==> src/rtl/mcu_pkg.sv <==
// Shared encodings for the 8-bit MCU pipeline.
// Covers ALU function selects, branch selects and the squash instruction.
package mcu_pkg;
   localparam logic [3:0] FS_TSA   = 4'b0000;
   localparam logic [3:0] FS_INC   = 4'b0001;
   localparam logic [3:0] FS_ADD   = 4'b0010;
   localparam logic [3:0] FS_ADDC  = 4'b0011;
   localparam logic [3:0] FS_ADDNB = 4'b0100;
   localparam logic [3:0] FS_SUB   = 4'b0101;
   localparam logic [3:0] FS_DEC   = 4'b0110;
   localparam logic [3:0] FS_TSA2  = 4'b0111;
   localparam logic [3:0] FS_AND   = 4'b1000;
   localparam logic [3:0] FS_OR    = 4'b1001;
   localparam logic [3:0] FS_XOR   = 4'b1010;
   localparam logic [3:0] FS_NOTA  = 4'b1011;
   localparam logic [3:0] FS_TSB   = 4'b1100;
   localparam logic [3:0] FS_SHR   = 4'b1101;
   localparam logic [3:0] FS_SHL   = 4'b1110;
   localparam logic [3:0] FS_NOTB  = 4'b1111;

   localparam logic [1:0] BS_NONE = 2'b00;
   localparam logic [1:0] BS_COND = 2'b01;
   localparam logic [1:0] BS_JMR  = 2'b10;
   localparam logic [1:0] BS_JMP  = 2'b11;

   localparam logic [16:0] NOP_INST = 17'h00000;
endpackage

==> src/rtl/alu8.sv <==
// Combinational ALU with zero/neg/carry/ovf flags.
// Arithmetic codes share one adder: A + operand + carry-in.
module alu8
   import mcu_pkg::*;
#(
   parameter int DW = 8
) (
   input  logic [3:0]    fs,
   input  logic [2:0]    sh,
   input  logic [DW-1:0] a,
   input  logic [DW-1:0] b,
   output logic [DW-1:0] f,
   output logic          zero,
   output logic          neg,
   output logic          carry,
   output logic          ovf
);
   logic [DW-1:0] y;
   logic          cin;
   logic          arith;
   logic [DW:0]   sum;

   always_comb begin
      y     = '0;
      cin   = 1'b0;
      arith = 1'b0;
      case (fs)
         FS_INC:   begin y = DW'(1); arith = 1'b1; end
         FS_ADD:   begin y = b;      arith = 1'b1; end
         FS_ADDC:  begin y = b;      cin = 1'b1; arith = 1'b1; end
         FS_ADDNB: begin y = ~b;     arith = 1'b1; end
         FS_SUB:   begin y = ~b;     cin = 1'b1; arith = 1'b1; end
         FS_DEC:   begin y = '1;     arith = 1'b1; end
         default:  ;
      endcase
   end

   assign sum = {1'b0, a} + {1'b0, y} + (DW+1)'(cin);

   always_comb begin
      f = a;
      case (fs)
         FS_AND:  f = a & b;
         FS_OR:   f = a | b;
         FS_XOR:  f = a ^ b;
         FS_NOTA: f = ~a;
         FS_TSB:  f = b;
         FS_SHR:  f = b >> sh;
         FS_SHL:  f = b << sh;
         FS_NOTB: f = ~b;
         default: if (arith) f = sum[DW-1:0];
      endcase
   end

   assign zero  = (f == '0);
   assign neg   = f[DW-1];
   assign carry = arith & sum[DW];
   // Signed overflow: like-signed addends producing an opposite-signed result.
   assign ovf   = arith & (a[DW-1] == y[DW-1]) & (sum[DW-1] != a[DW-1]);
endmodule

==> src/rtl/exec_branch_unit.sv <==
// Execute stage: ALU, branch-target adder, branch detect/squash, next-PC mux
// and the EX/WB register for the ALU result and flags.
module exec_branch_unit
   import mcu_pkg::*;
#(
   parameter int             DW  = 8,
   parameter int             IW  = 17,
   parameter logic [IW-1:0]  NOP = NOP_INST
) (
   input  logic          clk,
   input  logic          reset,
   input  logic          en,
   input  logic [3:0]    fs,
   input  logic [2:0]    sh,
   input  logic [DW-1:0] a,
   input  logic [DW-1:0] b,
   input  logic [DW-1:0] pc,
   input  logic [DW-1:0] pc_inc,
   input  logic [1:0]    bs,
   input  logic          ps,
   input  logic          rw_in,
   input  logic          mw_in,
   input  logic [IW-1:0] inst_in,
   output logic [DW-1:0] alu_f,
   output logic          zero,
   output logic          neg,
   output logic          carry,
   output logic          ovf,
   output logic [DW-1:0] bra,
   output logic [DW-1:0] next_pc,
   output logic [IW-1:0] inst_out,
   output logic          squash_n,
   output logic          rw_out,
   output logic          mw_out,
   output logic [DW-1:0] alu_q,
   output logic [3:0]    flags_q
);
   alu8 #(.DW(DW)) u_alu (
      .fs(fs), .sh(sh), .a(a), .b(b),
      .f(alu_f), .zero(zero), .neg(neg), .carry(carry), .ovf(ovf)
   );

   assign bra      = pc + b;
   assign squash_n = ~(bs[1] | bs[0]);
   assign inst_out = squash_n ? inst_in : NOP;
   assign rw_out   = rw_in & squash_n;
   assign mw_out   = mw_in & squash_n;

   always_comb begin
      next_pc = pc_inc;
      case (bs)
         BS_COND: if (ps ? zero : ~zero) next_pc = bra;
         BS_JMR:  next_pc = a;
         BS_JMP:  next_pc = bra;
         default: ;
      endcase
   end

   always_ff @(posedge clk or negedge reset) begin
      if (!reset) begin
         alu_q   <= '0;
         flags_q <= '0;
      end else if (en) begin
         alu_q   <= alu_f;
         flags_q <= {ovf, carry, neg, zero};
      end
   end
endmodule

==> config.mk <==
export PLATFORM = asap7
export DESIGN_NAME = exec_branch_unit
export DESIGN_NICKNAME = d
export VERILOG_FILES = /design/src/rtl/mcu_pkg.sv /design/src/rtl/alu8.sv /design/src/rtl/exec_branch_unit.sv
export SDC_FILE = /design/constraint.sdc
export NUM_CORES = 1
export LEC_CHECK = 0
export CAP_MARGIN = 20
export CORE_MARGIN = 1
export CORE_UTILIZATION = 40
export CORNER = BC
export CTS_BUF_LIST = BUFx4_ASAP7_75t_R BUFx8_ASAP7_75t_R
export CTS_CLUSTER_SIZE = 25
export DETAILED_ROUTE_END_ITERATION = 8
export DONT_BUFFER_PORTS = 1
export GPL_ROUTABILITY_DRIVEN = 0
export PLACE_DENSITY_LB_ADDON = 0.1
export SLEW_MARGIN = 5
export SYNTH_ARGS = -nofsm -noshare
export SYNTH_HDL_FRONTEND = slang
export SYNTH_HIERARCHICAL = 1
export SYNTH_MINIMUM_KEEP_SIZE = 0
export SYNTH_SLANG_ARGS = --single-unit
==> constraint.sdc <==
# times in ps, capacitances in fF
create_clock -name clk -period 1190 [get_ports clk]
set_clock_uncertainty 15 [all_clocks]
set_input_delay 119 -clock clk [delete_from_list [all_inputs] [get_ports clk]]
set_output_delay 119 -clock clk [all_outputs]
set_load 0.5 [all_outputs]
==> metrics.txt, run 1 <==
status=finished, final reports clean; post-synthesis simple-gate area fraction=a little under a third; Clock transition at path regs=around 11 ps; unrepaired setup endpoints after global routing=false; filler cell count in the final layout=between 500 and 600; Die Y=12.34 um; final period utilization=56.47%; CP bufs+invs=2; post-synthesis xor/xnor area fraction=9.816%; most frequent cells after synthesis=AO21x1, INVx1, AND2x2; Worst R2R Setup Slack=1096 ps; slowest CP cell=AO222x2; CP required=1056 ps; DRT antenna net count=0; clock power share=18.5%; Antenna Cells=0; # DRC=0; critical path class=in -> out; Die ar.=152.3 um^2; Synth Warn #=33; adder-cell area share of the yosys netlist=about 4.2%; actual slew at the worst max-slew pin=between 80 and 90 ps; DR vias=approximately 3,500; Peak supply drop=1.166 mV; Leakage=26.83 nW; Detail Placement HPWL=930.9 um; FFs w/ async S/R, synth=between 90% and 100%; Worst setup EP type=primary output; Max Clk Rate=1488 MHz; # Post-CTS Setup Buffers=0; crit-path max FO=13; Max-Cap Viols=0; P_sw=0.02807 mW; Layout area overhead=2.521%; Placed Area=approximately 43 um^2; Critical Path AT=538 ps; library cells used by synthesis=41; Rows=38; Logic pwr share=61.1%; Skew-Pair Late Insertion Delay=about 36 ps; Post-Layout Cell Count=460; clock root buffer=BUFx4; I/O pin count=124; PortBufs=0; Die X=12.34 um; min cycle time layout=671.9 ps; reg2reg path depth=2; number of synthesized register bits=12; fraction of layout cells with a size suffix above 1=35.16%; sequential cell area=around 4.5 um^2; # clock sinks=12; CP Capture Point=next_pc[1]; leading area contributor after synthesis=AO21x1; first-pass GRT wire length=roughly 1700 um; reg-to-reg endpoint=alu_q[4]$_DFFE_PN0P_; sw frac=35.36%; Gate Count Post-Synth=roughly 400; Initial DRC Count=57; all-layer global routing usage=8.518%; sequential share of power=20.4%; final WL=about 1100 um; DR vias/cell=7.646; power density over cell area=1810 nW/um^2; most used cell, CP=XNOR2x2; Final Setup Violations=0; number of cells upsized or downsized after cts=0; TritonCTS clock tree=done; ys flop type=DFFASRHQNx1; Rel. slew slack=~74%; grt ovf=0; largest family of logic cells by synthesized area=compound AO/OA/AOI/OAI gates; starting density of the core=40.42%; H-tree Lvls=1; hold depth=2; sequential share of the synthesized area=10.63%; Pre-antenna DRT Iters=3; Slew Viols, Final=0; number of CTS-inserted buffers=3; placed cell count=456; core box area=105.8 um^2; hold_buf cts=0; post-route setup TNS=0 ps; Total Nets Final=452; clk buf depth=2; largest net degree at the start of global routing=30; worst hold slack=37.17 ps; delay-heaviest family, CP=simple AND/OR/NAND/NOR gates; compound-cell area share of the yosys netlist=35.45%; worst-path cell chain=INVx1 > NAND2x1 > OA211x2 > OR3x1 > FAx1 > INVx1 > FAx1 > XNOR2x2 > XNOR2x2 > AND2x2 > OR3x1 > OR2x2 > NOR3x1 > AND5x2 > XNOR2x2 > NOR2x1 > NOR2x1 > AO222x2; average size of a mapped cell=0.1080 um^2; critical path depth=18; number of global-route vias before repair=3,348; Int Pwr=0.05129 mW; crit path from=fs[0]; final instance area=43.86 um^2; r2r startpoint=alu_q[4]$_DFFE_PN0P_; Yosys top cell area share=10.84%; Mapped Area=between 40 and 50 um^2; Synth area leaders=AO21x1, DFFASRHQNx1, AND2x2, NOR2x1, XNOR2x2; WL per Instance=2.413 um; final hold vios=0; area occupied by multi-input gates=34.09 um^2; slowest stage delay, CP=38 ps; critical path startpoint category=input pin; most common cell in the netlist=AO21x1; Hold WC Path Type=reg -> reg
[power by group through the flow]
stage	registers (mW)	clock network [mW]	logic, mW
after detailed placement	0.0165	0	0.0486
after CTS	0.0162	0.0149	0.0487
final	0.0162	0.0147	0.0485
after floorplan	0.0163	0	0.0500
after global routing	0.0163	0.0152	0.0507
after global placement	0.0165	0	0.0485
[cells in the final DEF (no fill, tap or decap), types with 2 or more instances in the layout]
master	Yosys	routed
XNOR2x2	16	16
INVx1	43	43
BUFx4	0	3
OAI21x1	5	5
NAND2x1	17	17
NOR2x1	35	35
AO32x1	4	4
OA21x2	10	10
OR3x1	14	14
OA211x2	20	20
AO21x2	2	2
XOR2x2	8	8
AOI211x1	8	8
XNOR2x1	2	2
INVx2	2	2
TIEHIx1	1	12
FAx1	3	3
AND3x1	9	9
AO222x2	6	6
AOI21x1	6	6
OR2x2	11	11
MAJx2	9	9
OR4x1	8	8
AOI22x1	3	3
AO221x1	8	8
AND4x1	3	3
AO21x1	53	53
DFFASRHQNx1	12	12
AND2x2	42	42
[worst min-delay path by stage]
stage,startpoint,end,slack (ps)
floorplan,alu_q[1]$_DFFE_PN0P_,alu_q[1]$_DFFE_PN0P_,36
global placement,alu_q[1]$_DFFE_PN0P_,alu_q[1]$_DFFE_PN0P_,37
detailed placement,alu_q[6]$_DFFE_PN0P_,alu_q[6]$_DFFE_PN0P_,36
CTS,flags_q[1]$_DFFE_PN0P_,flags_q[1]$_DFFE_PN0P_,37
global route,flags_q[1]$_DFFE_PN0P_,flags_q[1]$_DFFE_PN0P_,39
finish,flags_q[1]$_DFFE_PN0P_,flags_q[1]$_DFFE_PN0P_,37
[registers in the layout, summed over array words and instances, names as in the netlist]
name,cells
flags_q,4
alu_q,8
[stage by stage]
| step | total power, mW | worst slack, ps | utilization [%] |
|---|---|---|---|
| global route | 0.08225 | 507.1 | 41.44 |
| floorplan | 0.06632 | 532.7 | - |
| CTS | 0.07980 | 523.2 | 41.44 |
| finish | 0.07938 | 518.1 | 41.44 |
| global placement | 0.06500 | 528.3 | 40.99 |
| detailed placement | 0.06504 | 524.2 | 40.99 |
[cells by family after synthesis]
logic type | Yosys count
adder cells (fa/ha/maj) | 12
AO/OA/AOI/OAI | 131
AND/OR/NAND/NOR | 142
flip-flops | 12
buffers and inverters | 72
XOR/XNOR | 26
other | 1
[per-layer routing]
layer	global-route usage, %	up-vias	wire length [um]	share of wire [%]
M1	-	1338	-	-
M2	17.95	1836	392	35
M3	17.25	254	515	46
M4	3.016	89	127	11
M5	3.339	0	76	6.8
M6	0	0	0	0
M7	0	-	0	0
[worst reg2reg max path, stage delays in order, from the launching register on]
cell	delay, ps
DFFASRHQNx1	46
NOR2x1	10
AO21x1	12
[area by class of cell]
cell class | count | area share, %
flip-flops and latches | 12 | 10.37
multi-input cells | 311 | 77.73
well taps | 76 | 5.053
inverters | 45 | 4.555
tie cells | 12 | 1.197
clock buffers | 4 | 1.097
Note: power is estimated with default switching activity, not from simulation.
==> inputs of run 2 (changes only) <==
- clock period: 1190 -> 610 ps (I/O delays scaled with it)
==> metrics.txt, run 2 (same netlist as run 1, synthesis figures left out) <==
Die X=12.34 um (unchanged); first-pass GRT wire length=1691 um (+0.71%); Critical Path AT=476 ps (-62 ps); most frequent cells in the layout=AO21x1, INVx1, AND2x2, NOR2x1, OA211x2; final hold vios=0 (unchanged); Largest regs=alu_q: 8 flops, flags_q: 4 flops; crit-path max FO=13 (unchanged); most common cell after layout, fill and taps aside=AO21x1; sequential share of power=20.3% (about the same); CP required=534 ps (-522 ps); critical path startpoint category=input pin; final period utilization=90.44%; # Post-CTS Setup Buffers=0 (unchanged); grt ovf=0 (unchanged); reg2reg path depth=2 (unchanged); Max Clk Rate=approximately 1800 MHz; total power=0.1552 mW (+96%); I/O pin count=124 (unchanged); # DRC=0 (unchanged); Die ar.=152.3 um^2 (unchanged); Max-Cap Viols=0 (unchanged); # clock sinks=12 (unchanged); Placed Area=43.38 um^2 (unchanged); Rel. slew slack=73.99% (+0.27 points); starting density of the core=40.42% (unchanged); Top reg by flops=alu_q; CP Capture Point=next_pc[1]; crit path from=fs[0]; unrepaired setup endpoints after global routing=false; sw frac=35.45% (+0.098 points); Pre-antenna DRT Iters=4 (+1); Total Nets Final=453 (+0.22%); r2r startpoint=alu_q[2]$_DFFE_PN0P_; Clock transition at path regs=13 ps (about the same); Worst setup EP type=primary output; Worst R2R Setup Slack=515 ps (-580 ps); all-layer global routing usage=8.565% (+0.046 points); hold_buf cts=1 (+1); sequential cell area=4.549 um^2 (unchanged); area occupied by multi-input gates=34.09 um^2 (unchanged); largest net degree at the start of global routing=30 (unchanged); critical path class=in -> out; Logic pwr share=61.2% (about the same); M4 wire length=136 um (+7.1%); Final Setup Violations=0 (unchanged); Initial DRC Count=89 (+56%); critical path depth=18 (unchanged); filler cell count in the final layout=575 (+2.9%); slowest CP cell=AO222x2; TritonCTS clock tree=done; P_sw=0.05503 mW (+96%); slowest stage delay, CP=38 ps (about the same); Antenna Cells=0 (unchanged); status=finished, final reports clean; worst hold slack=11.15 ps (-26.02 ps); max reg flops=8 (unchanged); Peak supply drop=2.790 mV (+140%); reg-to-reg endpoint=alu_q[2]$_DFFE_PN0P_; clock power share=18.4% (about the same); post-route setup TNS=0 ps (unchanged); power density over cell area=3533 nW/um^2 (+95%); actual slew at the worst max-slew pin=83.22 ps (-0.8568 ps); number of CTS-inserted buffers=3 (unchanged); Finished Core Util=41.51% (+0.069 points); placed cell count=456 (unchanged); PortBufs=0 (unchanged); clk buf depth=2 (unchanged); H-tree Lvls=1 (unchanged); final instance area=43.93 um^2 (+0.17%); Detail Placement HPWL=928.7 um (-0.24%); Die Y=12.34 um (unchanged); CP bufs+invs=2 (unchanged); Rows=38 (unchanged); clock root buffer=BUFx4; DR vias=3,536 (+0.54%); core box area=105.8 um^2 (unchanged); Layout area overhead=2.692%; M3 WL=512 um (-0.58%); DR vias/cell=7.670 (+0.32%); most used cell, CP=XNOR2x2; number of cells upsized or downsized after cts=0 (unchanged); min cycle time layout=551.7 ps; worst-path cell chain=INVx1 > NAND2x1 > OA211x2 > OR3x1 > FAx1 > INVx1 > FAx1 > XNOR2x2 > XNOR2x2 > AND2x2 > OR3x1 > OR2x2 > NOR3x1 > AND5x2 > XNOR2x2 > NOR2x1 > NOR2x1 > AO222x2; Hold WC Path Type=in -> async; Leakage=26.87 nW (+0.16%); Int Pwr=0.1002 mW (+95%); fraction of layout cells with a size suffix above 1=35.32% (+0.17 points); delay-heaviest family, CP=simple AND/OR/NAND/NOR gates; WL per Instance=2.410 um (-0.13%); DRT antenna net count=0 (unchanged); Skew-Pair Late Insertion Delay=36 ps (about the same); final WL=1111 um (about the same); Post-Layout Cell Count=461 (+0.22%); Slew Viols, Final=0 (unchanged); fin worst setup slack=58.30 ps (-459.8 ps); number of global-route vias before repair=3,342 (-0.18%); DP Worst Slack=59.34 ps (-464.8 ps); wl on M2=383 um (-2.3%)
[run 2: cell count changes in the layout (fill, tap and decap cells not counted)]
cell   previous run  this run
BUFx2             0         1
[run 2: worst min path at each step]
stage | endpoint | slack [ps] | depth (start not counted)
after global routing | alu_q[1]$_DFFE_PN0P_ | 11 | 1
final | alu_q[5]$_DFFE_PN0P_ | 11 | 1
after detailed placement | flags_q[2]$_DFFE_PN0P_ | 29 | 0
after CTS | alu_q[1]$_DFFE_PN0P_ | 12 | 1
after floorplan | alu_q[0]$_DFFE_PN0P_ | 29 | 0
after global placement | flags_q[0]$_DFFE_PN0P_ | 29 | 0
[run 2: per-layer routing]
metal | track usage [%] | vias to the layer above | share of wire [%]
M7 | 0 | - | 0
M6 | 0 | 0 | 0
M5 | 3.530 | 0 | 7.1
M4 | 3.254 | 95 | 12
M3 | 16.80 | 265 | 46
M2 | 18.33 | 1836 | 34
M1 | - | 1340 | -
[run 2: layout make-up]
| type | count | area share [%] |
|---|---|---|
| flip-flops and latches | 12 | 10.36 |
| well taps | 76 | 5.045 |
| inverters | 45 | 4.547 |
| tie cells | 12 | 1.195 |
| multi-input cells | 311 | 77.60 |
| repair buffers | 1 | 0.1659 |
| clock buffers | 4 | 1.095 |
[run 2: worst reg2reg max path, delay by kind of cell, from the launching register on]
| family | cells | stage delay [ps] |
|---|---|---|
| DFF | 1 | 46 |
| AOI/OAI and AO/OA | 1 | 12 |
| and+or+nand+nor | 1 | 10 |
[run 2: power by group through the flow]
stage | logic (mW) | clock network, mW | registers, mW
floorplan | 0.0975 | 0 | 0.0318
global placement | 0.0946 | 0 | 0.0321
detailed placement | 0.0947 | 0 | 0.0321
CTS | 0.0956 | 0.0289 | 0.0316
global route | 0.0998 | 0.0294 | 0.0319
finish | 0.0951 | 0.0286 | 0.0316
==> inputs of run 3 (changes only) <==
- MAX_ROUTING_LAYER: default -> M5
- PLACE_DENSITY: default -> 0.58
- PLACE_DENSITY_LB_ADDON: 0.1 -> default
==> metrics.txt, run 3 (same netlist as run 1, synthesis figures left out) <==
CP required=534 ps (about the same); Pre-antenna DRT Iters=4 (unchanged); number of CTS-inserted buffers=3 (unchanged); final hold vios=0 (unchanged); Die ar.=152.3 um^2 (unchanged); Top reg by flops=alu_q; Logic pwr share=64.6% (+3.4 points); Initial DRC Count=83 (-6.7%); power density over cell area=3366 nW/um^2 (-4.7%); largest net degree at the start of global routing=30 (unchanged); sequential share of power=21.5% (+1.2 points); Leakage=26.72 nW (-0.57%); Post-Layout Cell Count=460 (-0.22%); min cycle time layout=551.6 ps (-0.06630 ps); most common cell after layout, fill and taps aside=AO21x1; Int Pwr=0.09292 mW (-7.2%); first-pass GRT wire length=1609 um (-4.8%); Critical Path AT=476 ps (about the same); Rel. slew slack=73.12% (-0.88 points); Slew Viols, Final=0 (unchanged); final WL=1049 um (-5.6%); sw frac=36.89% (+1.4 points); Max-Cap Viols=0 (unchanged); total power=0.1473 mW (-5.1%); final instance area=43.75 um^2 (-0.40%); DRT antenna net count=0 (unchanged); slowest stage delay, CP=38 ps (about the same); core box area=105.8 um^2 (unchanged); Total Nets Final=453 (unchanged); Clock transition at path regs=11 ps (about the same); number of cells upsized or downsized after cts=0 (unchanged); most used cell, CP=MAJx2; Largest regs=alu_q: 8 flops, flags_q: 4 flops; DR vias/cell=7.561 (-1.4%); WL per Instance=2.280 um (-5.4%); worst-path cell chain=INVx1 > NAND2x1 > OA211x2 > OR3x1 > FAx1 > INVx1 > FAx1 > MAJx2 > MAJx2 > MAJx2 > OA21x2 > XNOR2x2 > AOI221x1 > AND5x2 > XNOR2x2 > NOR2x1 > NOR2x1 > AO222x2; Worst setup EP type=primary output; slowest CP cell=AO222x2; final period utilization=90.43% (about the same); clk buf depth=2 (unchanged); # DRC=0 (unchanged); r2r startpoint=flags_q[2]$_DFFE_PN0P_; starting density of the core=40.42% (unchanged); Die Y=12.34 um (unchanged); unrepaired setup endpoints after global routing=false; actual slew at the worst max-slew pin=86.03 ps (+2.805 ps); grt ovf=0 (unchanged); reg2reg path depth=2 (unchanged); P_sw=0.05433 mW (-1.3%); fraction of layout cells with a size suffix above 1=35.16% (-0.17 points); Final Setup Violations=0 (unchanged); DR vias=3,478 (-1.6%); TritonCTS clock tree=done; clock power share=14.0% (-4.4 points); Placed Area=43.38 um^2 (unchanged); number of global-route vias before repair=3,232 (-3.3%); critical path class=in -> out; worst hold slack=11.59 ps (+0.4412 ps); post-route setup TNS=0 ps (unchanged); placed cell count=456 (unchanged); Detail Placement HPWL=876.3 um (-5.6%); most frequent cells in the layout=AO21x1, INVx1, AND2x2, NOR2x1, OA211x2; Hold WC Path Type=in -> async; status=finished, final reports clean; Skew-Pair Late Insertion Delay=35 ps (about the same); clock root buffer=BUFx4; reg-to-reg endpoint=flags_q[2]$_DFFE_PN0P_; Peak supply drop=1.286 mV (-54%); crit-path max FO=13 (unchanged); max reg flops=8 (unchanged); critical path startpoint category=input pin; Layout area overhead=2.283%; I/O pin count=124 (unchanged); hold_buf cts=1 (unchanged); Die X=12.34 um (unchanged); PortBufs=0 (unchanged); H-tree Lvls=1 (unchanged); # Post-CTS Setup Buffers=0 (unchanged); Max Clk Rate=1813 MHz (about the same); # clock sinks=12 (unchanged); Antenna Cells=0 (unchanged); Rows=38 (unchanged); Worst R2R Setup Slack=515 ps (about the same); all-layer global routing usage=10.35% (+1.8 points)
## run 3: changes by cell type in the layout (fill, tap and decap cells not counted)
cell / before / now
BUFx8: 1 / 0
## run 3: area by class of cell
| class | instances | area (um^2) |
|---|---|---|
| multi-input combinational | 311 | 34.09 |
| fill | 560 | 62.07 |
| tap | 76 | 2.216 |
| clock buffer | 3 | 0.3062 |
| inverter | 45 | 1.997 |
| timing repair buffer | 1 | 0.07290 |
| sequential | 12 | 4.549 |
| tie | 12 | 0.5249 |
## run 3: worst max-delay path by stage
stage | startpoint | slack (ps) | to | cells after the start
6_report | fs[0] | 58 | next_pc[1] | 18
5_1_grt | fs[0] | 44 | next_pc[1] | 18
4_1_cts | fs[0] | 61 | next_pc[1] | 18
3_5_place_dp | fs[0] | 62 | next_pc[1] | 18
3_3_place_gp | fs[0] | 67 | next_pc[1] | 18
2_1_floorplan | fs[2] | 69 | next_pc[1] | 19
## run 3: worst max-delay path, delay by kind of cell
family / cells / cell delay (ps)
fa+ha+maj: 5 / 120
simple gates: 5 / 102
compound gates: 4 / 97
xor+xnor: 2 / 55
buf+inv: 2 / 34
## run 3: per-layer routing
metal,up-vias,part of all wire [%],wire length (um),track usage (%)
M1,1339,-,-,-
M2,1819,36,382,17.24
M3,246,45,476,15.69
M4,74,11,120,2.831
M5,0,6.7,70,3.038
M6,0,0,0,-
M7,-,0,0,-
## run 3: power groups by stage
stage / Combinational [mW] / Clock, mW / Sequential, mW
after floorplan: 0.0975 / 0 / 0.0318
after global placement: 0.0945 / 0 / 0.0322
after detailed placement: 0.0948 / 0 / 0.0321
after CTS: 0.0957 / 0.0207 / 0.0317
after global routing: 0.0997 / 0.0219 / 0.0319
final: 0.0951 / 0.0206 / 0.0316
## run 3: metrics by stage
| stage | utilization (%) | worst slack [ps] |
|---|---|---|
| floorplan | - | 68.66 |
| global placement | 40.99 | 66.67 |
| detailed placement | 40.99 | 61.56 |
| CTS | 41.35 | 60.88 |
| global route | 41.35 | 44.37 |
| finish | 41.35 | 58.36 |
